--- src/rtl/life_pkg.sv ---
// Shared types and cell-rule constants for the Game of Life engine.
package life_pkg;

  // Run sequencer states.
  typedef enum logic [1:0] {
    ST_IDLE   = 2'd0,
    ST_STEP   = 2'd1,
    ST_COMMIT = 2'd2
  } state_t;

  // A live cell with exactly this many live neighbours keeps its state.
  localparam logic [3:0] SURVIVE_COUNT = 4'd2;
  // Exactly this many live neighbours makes a cell alive.
  localparam logic [3:0] BIRTH_COUNT   = 4'd3;

  // Population count of the eight neighbours of one cell.
  function automatic logic [3:0] neighbour_sum(input logic [7:0] nbrs);
    logic [3:0] sum;
    sum = 4'd0;
    for (int i = 0; i < 8; i++) begin
      sum = sum + {3'b000, nbrs[i]};
    end
    return sum;
  endfunction

  // Next state of one cell given its current state and neighbour sum.
  function automatic logic cell_next(input logic alive, input logic [3:0] sum);
    return (sum == BIRTH_COUNT) || (alive && (sum == SURVIVE_COUNT));
  endfunction

endpackage

--- src/rtl/life_row.sv ---
// Combinational next-generation computation for one grid row.
module life_row
  import life_pkg::*;
#(
  parameter int WIDTH = 8,
  parameter int WRAP  = 1
) (
  input  logic [WIDTH-1:0] above,
  input  logic [WIDTH-1:0] cur,
  input  logic [WIDTH-1:0] below,
  output logic [WIDTH-1:0] next
);

  genvar gi;
  generate
    for (gi = 0; gi < WIDTH; gi++) begin : g_col
      // Edge columns either wrap to the far side or see a dead neighbour.
      localparam int LEFT     = (gi == 0) ? WIDTH - 1 : gi - 1;
      localparam int RIGHT    = (gi == WIDTH - 1) ? 0 : gi + 1;
      localparam bit LEFT_OK  = (gi != 0) || (WRAP != 0);
      localparam bit RIGHT_OK = (gi != WIDTH - 1) || (WRAP != 0);

      logic [7:0] nbrs;

      assign nbrs = {LEFT_OK & above[LEFT], above[gi], RIGHT_OK & above[RIGHT],
                     LEFT_OK & cur[LEFT],              RIGHT_OK & cur[RIGHT],
                     LEFT_OK & below[LEFT], below[gi], RIGHT_OK & below[RIGHT]};
      assign next[gi] = cell_next(cur[gi], neighbour_sum(nbrs));
    end
  endgenerate

endmodule

--- src/rtl/life_engine.sv ---
// Game of Life engine: loads a grid, runs N generations row by row into a
// shadow grid, and commits each finished generation in a single cycle.
module life_engine
  import life_pkg::*;
#(
  parameter int WIDTH  = 8,
  parameter int HEIGHT = 8,
  parameter int WRAP   = 1,
  parameter int GEN_W  = 16
) (
  input  logic                      clk,
  input  logic                      rst,
  input  logic                      load_valid,
  output logic                      load_ready,
  input  logic [$clog2(HEIGHT)-1:0] load_row,
  input  logic [WIDTH-1:0]          load_data,
  input  logic                      start,
  input  logic [GEN_W-1:0]          gens,
  input  logic                      stop_on_stable,
  output logic                      busy,
  output logic                      done,
  output logic [GEN_W-1:0]          gen_count,
  output logic                      stable,
  output logic                      extinct,
  input  logic [$clog2(HEIGHT)-1:0] rd_row,
  output logic [WIDTH-1:0]          rd_data
);

  localparam int               ROW_W    = $clog2(HEIGHT);
  localparam logic [ROW_W-1:0] LAST_ROW = ROW_W'(HEIGHT - 1);
  localparam logic [ROW_W-1:0] ROW_ONE  = ROW_W'(1);
  localparam logic [GEN_W-1:0] GEN_ONE  = GEN_W'(1);

  state_t            state_reg;
  logic [ROW_W-1:0]  row_reg;
  logic [WIDTH-1:0]  grid_reg   [HEIGHT];
  logic [WIDTH-1:0]  shadow_reg [HEIGHT];
  logic [GEN_W-1:0]  gen_count_reg;
  logic [GEN_W-1:0]  gens_reg;
  logic [GEN_W-1:0]  gen_next;
  logic              sos_reg;
  logic              stable_reg;
  logic              done_reg;
  logic [WIDTH-1:0]  rd_data_reg;
  logic [WIDTH-1:0]  above_row;
  logic [WIDTH-1:0]  cur_row;
  logic [WIDTH-1:0]  below_row;
  logic [WIDTH-1:0]  next_row;
  logic [HEIGHT-1:0] row_diff;
  logic [HEIGHT-1:0] row_live;
  logic              no_change;

  // Per-row change and liveness flags for stability and extinction.
  genvar gi;
  generate
    for (gi = 0; gi < HEIGHT; gi++) begin : g_row_flags
      assign row_diff[gi] = |(grid_reg[gi] ^ shadow_reg[gi]);
      assign row_live[gi] = |grid_reg[gi];
    end
  endgenerate

  assign no_change = ~|row_diff;

  // Fetch the committed rows around the row being computed.
  always_comb begin
    cur_row   = grid_reg[row_reg];
    above_row = '0;
    below_row = '0;
    if (row_reg != '0) begin
      above_row = grid_reg[row_reg - ROW_ONE];
    end else if (WRAP != 0) begin
      above_row = grid_reg[LAST_ROW];
    end
    if (row_reg != LAST_ROW) begin
      below_row = grid_reg[row_reg + ROW_ONE];
    end else if (WRAP != 0) begin
      below_row = grid_reg[0];
    end
  end

  life_row #(
    .WIDTH(WIDTH),
    .WRAP (WRAP)
  ) u_row (
    .above(above_row),
    .cur  (cur_row),
    .below(below_row),
    .next (next_row)
  );

  // Generation counter sticks at all-ones instead of wrapping.
  assign gen_next = (&gen_count_reg) ? gen_count_reg : gen_count_reg + GEN_ONE;

  // Sequencer, grid storage and registered readout.
  always_ff @(posedge clk) begin
    if (!rst) begin
      state_reg     <= ST_IDLE;
      row_reg       <= '0;
      gen_count_reg <= '0;
      gens_reg      <= '0;
      sos_reg       <= 1'b0;
      stable_reg    <= 1'b0;
      done_reg      <= 1'b0;
      rd_data_reg   <= '0;
      for (int i = 0; i < HEIGHT; i++) begin
        grid_reg[i]   <= '0;
        shadow_reg[i] <= '0;
      end
    end else begin
      done_reg    <= 1'b0;
      rd_data_reg <= (int'(rd_row) < HEIGHT) ? grid_reg[rd_row] : '0;
      case (state_reg)
        ST_IDLE: begin
          if (load_valid && (int'(load_row) < HEIGHT)) begin
            grid_reg[load_row] <= load_data;
          end
          if (start) begin
            gen_count_reg <= '0;
            if (gens == '0) begin
              done_reg <= 1'b1;
            end else begin
              gens_reg  <= gens;
              sos_reg   <= stop_on_stable;
              row_reg   <= '0;
              state_reg <= ST_STEP;
            end
          end
        end
        ST_STEP: begin
          shadow_reg[row_reg] <= next_row;
          if (row_reg == LAST_ROW) begin
            state_reg <= ST_COMMIT;
          end else begin
            row_reg <= row_reg + ROW_ONE;
          end
        end
        ST_COMMIT: begin
          for (int i = 0; i < HEIGHT; i++) begin
            grid_reg[i] <= shadow_reg[i];
          end
          gen_count_reg <= gen_next;
          stable_reg    <= no_change;
          if ((gen_next == gens_reg) || (sos_reg && no_change)) begin
            done_reg  <= 1'b1;
            state_reg <= ST_IDLE;
          end else begin
            row_reg   <= '0;
            state_reg <= ST_STEP;
          end
        end
        default: state_reg <= ST_IDLE;
      endcase
    end
  end

  assign load_ready = (state_reg == ST_IDLE);
  assign busy       = (state_reg != ST_IDLE);
  assign done       = done_reg;
  assign gen_count  = gen_count_reg;
  assign stable     = stable_reg;
  assign extinct    = ~|row_live;
  assign rd_data    = rd_data_reg;

endmodule
--- config.mk ---
export PLATFORM = asap7
export DESIGN_NAME = life_engine
export DESIGN_NICKNAME = d
export VERILOG_FILES = /design/src/rtl/life_pkg.sv /design/src/rtl/life_row.sv /design/src/rtl/life_engine.sv
export SDC_FILE = /design/constraint.sdc
export NUM_CORES = 1
export LEC_CHECK = 0
export BUFFER_PORTS_ARGS = -buffer_cell BUFx2_ASAP7_75t_R
export CORE_ASPECT_RATIO = 1.5
export CORE_MARGIN = 1
export CORE_UTILIZATION = 57
export CORNER = BC
export DETAILED_ROUTE_END_ITERATION = 8
export PLACE_DENSITY = 0.9
export RECOVER_POWER = 25
export SETUP_SLACK_MARGIN = 20.0
export SYNTH_ARGS = -nofsm -noshare
export SYNTH_HDL_FRONTEND = slang
export SYNTH_HIERARCHICAL = 1
export SYNTH_MINIMUM_KEEP_SIZE = 0
export SYNTH_SLANG_ARGS = --single-unit
--- constraint.sdc ---
# times in ps, capacitances in fF
create_clock -name clk -period 380 [get_ports clk]
set_input_delay 19 -clock clk [delete_from_list [all_inputs] [get_ports clk]]
set_output_delay 19 -clock clk [all_outputs]
set_load 1 [all_outputs]
==> results.json, run 1 <==
{
  "htree_levels": 4,
  "first_iter_violations": 638,
  "num-nets-final": 1864,
  "grt_pass1_wl_mm": 8.85,
  "num_vias": 17600,
  "synth-main-ff-cell": "DFFHQNx1",
  "syn2layout_area_growth_pct": 17.4,
  "grt_max_degree": 98,
  "syn_area_per_cell_um2": 0.119,
  "dpl-instance-area_um2": 203,
  "wl_per_cell_um": 3.11,
  "ys_seq_elements": 179,
  "die_area_um2": 408,
  "rsz0062_at_grt": "true",
  "die_w_um": 16.8,
  "numCtsBuffers": 17,
  "antenna_left": 0,
  "dp.cells": 1846,
  "slew_violations": 0,
  "hold_class": "in2reg",
  "grt-ovfl-total": 0,
  "min_from": "stop_on_stable",
  "cts_buffer_depth": 2,
  "yosysSeqAreaShare_pct": 27.8,
  "violations": "negative setup slack",
  "n_antenna_cell": 0,
  "start_util_pct": 57.5,
  "leakagePower_uw": 0.167,
  "p_per_area_nw_per_um2": 10300,
  "cpPeakStageDelay_ps": 47,
  "endpoint_kind": "flop",
  "cts-root-buf": "BUFx8",
  "peakVddDrop_uv": 5590,
  "syn_nets": 1648,
  "async_flop_share_pct": 0,
  "final_cell_mix": "219 x INVx1, 177 x DFFHQNx1, 162 x BUFx3",
  "fin_area_um2": 221,
  "r2r-start": "row_reg[1]",
  "worstMarginPinSlew_ps": 202,
  "drt_pass1_iterations": 4,
  "track_usage_pct": 17.7,
  "yosysWarnings": 33,
  "crit_start": "row_reg[1]",
  "crit_arrival_ps": 487,
  "grt_pass1_vias": 16000,
  "setup_tns_ps": -2834,
  "ios": 64,
  "outcome": "complete, but fails checks",
  "port_buffers": 63,
  "required_ps": 432,
  "final_common_cell": "INVx1",
  "crit_path_start_kind": "flop",
  "drv_cap": 0,
  "rows": 82,
  "fin_crit_ps": 436,
  "vias_per_cell": 8.90,
  "finalNonFillerCells": 1976,
  "final-setup-viol-count": 64,
  "clkTransAtPathRegs_ps": 14,
  "final.setup.worst_slack_ps": -55.5,
  "drc": 0,
  "crit_type": "reg2reg",
  "crit_path_max_fanout": 8,
  "finalCritPeriodShare_pct": 115,
  "final_hold_viol_count": 0,
  "die_h_um": 24.2,
  "routed_wl_mm": 6.15,
  "synth_cell_types": 39,
  "coreArea_um2": 326,
  "dpl.hpwl_mm": 4.42,
  "place_congestion": 0.731,
  "netlist_area_um2": 188,
  "cp_slowest_cell": "FAx1",
  "max_slew_margin_pct": 36.8,
  "drive_gt1_share_pct": 36.9,
  "finClkSkew_ps": 8.09,
  "path_cells": "BUFx6f > BUFx6f > BUFx6f > NOR2x2 > AO21x1 > AO21x1 > OA21x2 > INVx2 > FAx1 > FAx1 > BUFx3 > FAx1 > FAx1 > BUFx3 > AND3x1 > OA21x2 > OA21x2 > AO21x1",
  "cts_tree": "built",
  "clock-sinks": 179,
  "cp_common_cell": "FAx1",
  "syn_inst": 1583,
  "clk_latency_ps": 64,
  "fmax_ghz": 2.30
}
==> layout make-up <==
class                      instances  area [um2]
sequential                       179        52.2
fill                            1293         106
multi-input combinational       1036         115
tap                              164        4.78
clock buffer                      23        6.44
clock inverter                     9        1.57
inverter                         228        10.1
timing repair buffer             337        30.3
==> cells by family (layout without fill, tap and decap cells) <==
group | Yosys count | count (layout) | synth area share (%)
buffers and inverters | 368 | 597 | 11.0
XOR/XNOR | 71 | 71 | 6.07
AO/OA/AOI/OAI | 521 | 521 | 31.7
adder cells (fa/ha/maj) | 30 | 30 | 3.26
flip-flops | 179 | 179 | 27.8
AND/OR/NAND/NOR | 414 | 414 | 20.2
==> critical path: cells and delay by family, from the launching register on <==
kind,cells,cell delay (ps)
and+or+nand+nor,2,26
DFF,1,44
adders and majority gates,4,138
AOI/OAI and AO/OA,6,111
buffers and inverters,6,95
==> synth_stat cells (5+ instances only) <==
library cell    n  area, um2
BUFx2         130       9.48
AND5x1          8      0.933
OA21x2         45       4.59
DFFHQNx1      179       52.2
AO22x1         63       8.27
OA211x2       126       14.7
AO21x1        153       13.4
AND2x2         16       1.40
NOR3x1          5      0.802
AOI21x1        12       1.40
BUFx6f          6      0.875
OR5x1          10       1.17
INVx1         228       9.97
OAI22x1        68       9.91
XNOR2x2        13       2.08
AND3x1         94       8.22
OR4x1          29       2.96
OR2x2          16       1.40
OR3x1          56       4.90
AND4x1         18       1.84
FAx1           30       6.12
NAND2x1       120       10.5
NOR2x1         40       3.50
AO32x1         31       3.62
XOR2x2         57       9.14
OAI21x1         6      0.700
==> power by group <==
group          internal (uW)  total [uW]  switching [uW]  leakage, uW
Clock                    499         841             342      0.00717
Combinational            328         677             349        0.131
Sequential               740         761            21.2       0.0295
Total                   1570        2280             712        0.167
==> repair_timing <==
action,in CTS,in global routing
cloned,5,0
hold endpoints to repair,96,0
setup buffers,28,4
resized for setup,43,3
endpoints found under the setup margin,64,64
hold buffers,61,0
pin swaps,43,29
==> metrics by stage <==
step,hold WS [ps],setup slack (ps),utilization [%],power (uW)
2_1_floorplan,23.4,-57.2,-,1250
3_5_place_dp,36.6,-50.0,62.2,1390
6_report,1.05,-55.5,67.6,2280
4_1_cts,0.453,-46.2,67.5,2250
5_1_grt,0.235,-59.3,67.6,2310
3_3_place_gp,36.4,-46.7,62.2,1380
==> final timing paths <==
| check | to | slack, ps | cells after the start |
|---|---|---|---|
| max | shadow_reg[2][0] | -56 | 18 |
| min | sos_reg | 1 | 4 |
| max reg2reg | shadow_reg[2][0] | -56 | 18 |
| min reg2reg | stable | 37 | 1 |
==> metal layers <==
layer	share of wire, %	track usage [%]	vias up	routed length (um)
M7	0.67	1.27	-	41
M6	0.16	0.108	12	10
M5	11	11.6	25	651
M4	14	4.48	473	839
M3	52	39.3	2154	3180
M2	23	30.0	8989	1430
M1	-	-	5936	-
No activity file was read; power rests on OpenSTA's default activity.
==> run 2: changes to the inputs <==
Settings changed: CORE_UTILIZATION 57 to 67, PLACE_DENSITY 0.9 to 0.95, SLEW_MARGIN set to 10.
Clock period 380 ps to 509 ps, I/O delays scaled along.
==> run 2 against run 1 <==
Compared with the run above:
- the run now ends clean
- die area down 13%
- final area down 9.8%
- non-clock buffer count down 192
- clock power down 37%
- hold slack worse by 0.40 ps
- sequential power down 25%
- critical path type unchanged
==> results.json, run 2 (synthesis results as in run 1) <==
{
  "finalCritPeriodShare_pct": 94.7,
  "leakagePower_uw": 0.136,
  "hold_class": "in2reg",
  "ios": 64,
  "syn2layout_area_growth_pct": 5.98,
  "dpl.hpwl_mm": 3.99,
  "min_from": "load_data[7]",
  "wl_per_cell_um": 3.19,
  "final-setup-viol-count": 0,
  "setup_tns_ps": 0,
  "crit_path_start_kind": "flop",
  "track_usage_pct": 18.8,
  "cpPeakStageDelay_ps": 64,
  "required_ps": 572,
  "antenna_left": 0,
  "rsz0062_at_grt": "false",
  "max_slew_margin_pct": 5.88,
  "crit_path_max_fanout": 60,
  "crit_type": "reg2reg",
  "clk_latency_ps": 72,
  "num-nets-final": 1672,
  "p_per_area_nw_per_um2": 7640,
  "fin_crit_ps": 482,
  "cts_setup_buffers": 0,
  "cp_common_cell": "FAx1",
  "final_common_cell": "INVx1",
  "routed_wl_mm": 5.64,
  "drt_pass1_iterations": 6,
  "ff2ff_setup_slack_ps": 27,
  "cp_slowest_cell": "FAx1",
  "num_vias": 16500,
  "whs_ps": 0.651,
  "crit_arrival_ps": 545,
  "clkTransAtPathRegs_ps": 17,
  "coreArea_um2": 276,
  "final_hold_viol_count": 0,
  "cts-root-buf": "BUFx4",
  "drv_cap": 0,
  "htree_levels": 4,
  "drc": 0,
  "numCtsBuffers": 17,
  "whs_endpoint": "grid_reg[2][7]",
  "min_delay_path_depth": 4,
  "outcome": "finished clean",
  "place_congestion": 0.641,
  "rows": 75,
  "cpLargestDelayFamily": "adder cells",
  "drive_gt1_share_pct": 28.7,
  "finClkSkew_ps": 11.8,
  "fmax_ghz": 2.07,
  "grt_pass1_wl_mm": 8.16,
  "clock-sinks": 179,
  "vias_per_cell": 9.33,
  "cts_tree": "built",
  "ff2ff_path_depth": 14,
  "path_cells": "BUFx6f > NAND2x1 > OA211x2 > AO21x1 > OA21x2 > INVx1 > FAx1 > FAx1 > FAx1 > FAx1 > AND3x1 > OA21x2 > OA21x2 > AO21x1",
  "crit_buf_inv": 2,
  "n_antenna_cell": 0,
  "worstMarginPinSlew_ps": 301,
  "port_buffers": 63,
  "die_h_um": 22.5,
  "cts_buffer_depth": 2,
  "peakVddDrop_uv": 3880,
  "r2r-start": "row_reg[1]",
  "endpoint_kind": "flop",
  "first_iter_violations": 651,
  "slew_violations": 0,
  "start_util_pct": 68.1,
  "die_area_um2": 353,
  "grt_pass1_vias": 14600,
  "grt_max_degree": 98,
  "fillCellCount": 1220,
  "die_w_um": 15.7,
  "r2r_end": "shadow_reg[1][0]",
  "grt-ovfl-total": 0,
  "final_cell_mix": "228 x INVx1, 178 x DFFHQNx1, 153 x AO21x1"
}
==> run 2: layout make-up <==
cell class	count	area [um2]	area share [%]
sequential	179	52.2	26.2
clock inverter	6	1.01	0.506
inverter	228	9.97	5.01
tap	150	4.37	2.20
clock buffer	25	5.37	2.70
multi-input combinational	1036	115	57.8
timing repair buffer	145	11.1	5.56
==> run 2: repair_timing <==
item | in CTS | in global routing
endpoints found under the hold margin | 85 | 7
hold buffers | 60 | 2
resized for setup | 0 | 1
setup endpoints to repair | 0 | 4
==> run 2: routing by layer <==
metal / track usage [%] / up-vias / routed length (um) / share of wire (%)
M7: 1.08 / - / 36 / 0.64
M6: 0.0358 / 8 / 9 / 0.16
M5: 11.5 / 16 / 545 / 9.7
M4: 4.91 / 388 / 839 / 15
M3: 40.7 / 2058 / 2880 / 51
M2: 33.9 / 8480 / 1330 / 24
M1: - / 5551 / - / -
==> run 2: worst max path at each step <==
stage                from               end  slack, ps  depth (start not counted)
2_1_floorplan  row_reg[1]  shadow_reg[7][0]         67                         15
3_3_place_gp   row_reg[1]  shadow_reg[2][3]         49                         17
3_5_place_dp   row_reg[0]  shadow_reg[2][0]         39                         13
4_1_cts        row_reg[0]  shadow_reg[3][0]         43                         13
5_1_grt        row_reg[1]  shadow_reg[4][3]         23                         17
6_report       row_reg[1]  shadow_reg[1][0]         27                         14
==> run 2: per-stage QoR <==
step                      util (%)  instance area (um2)  total power [uW]  std cells  worst slack (ps)
after floorplan                  -                  188               925       1583              66.8
after global placement        68.3                  188               985       1676              48.9
after detailed placement      68.3                  188               990       1676              38.9
after CTS                     72.2                  199              1500       1767              42.9
after global routing          72.2                  199              1540       1769              22.8
final                         72.2                  199              1520       1769              26.9
==> run 2: where the power goes <==
part,internal (uW),switching (uW)
registers,551,21.3
clock network,307,218
logic,187,237
total,1040,476
==> run 2: worst register-to-register path, stage by stage (launching register included) <==
cell	delay [ps]
DFFHQNx2	44
BUFx6f	24
NAND2x1	56
OA211x2	24
AO21x1	12
OA21x2	22
INVx1	14
FAx1	48
FAx1	52
FAx1	31
FAx1	64
AND3x1	23
OA21x2	16
OA21x2	26
AO21x1	24
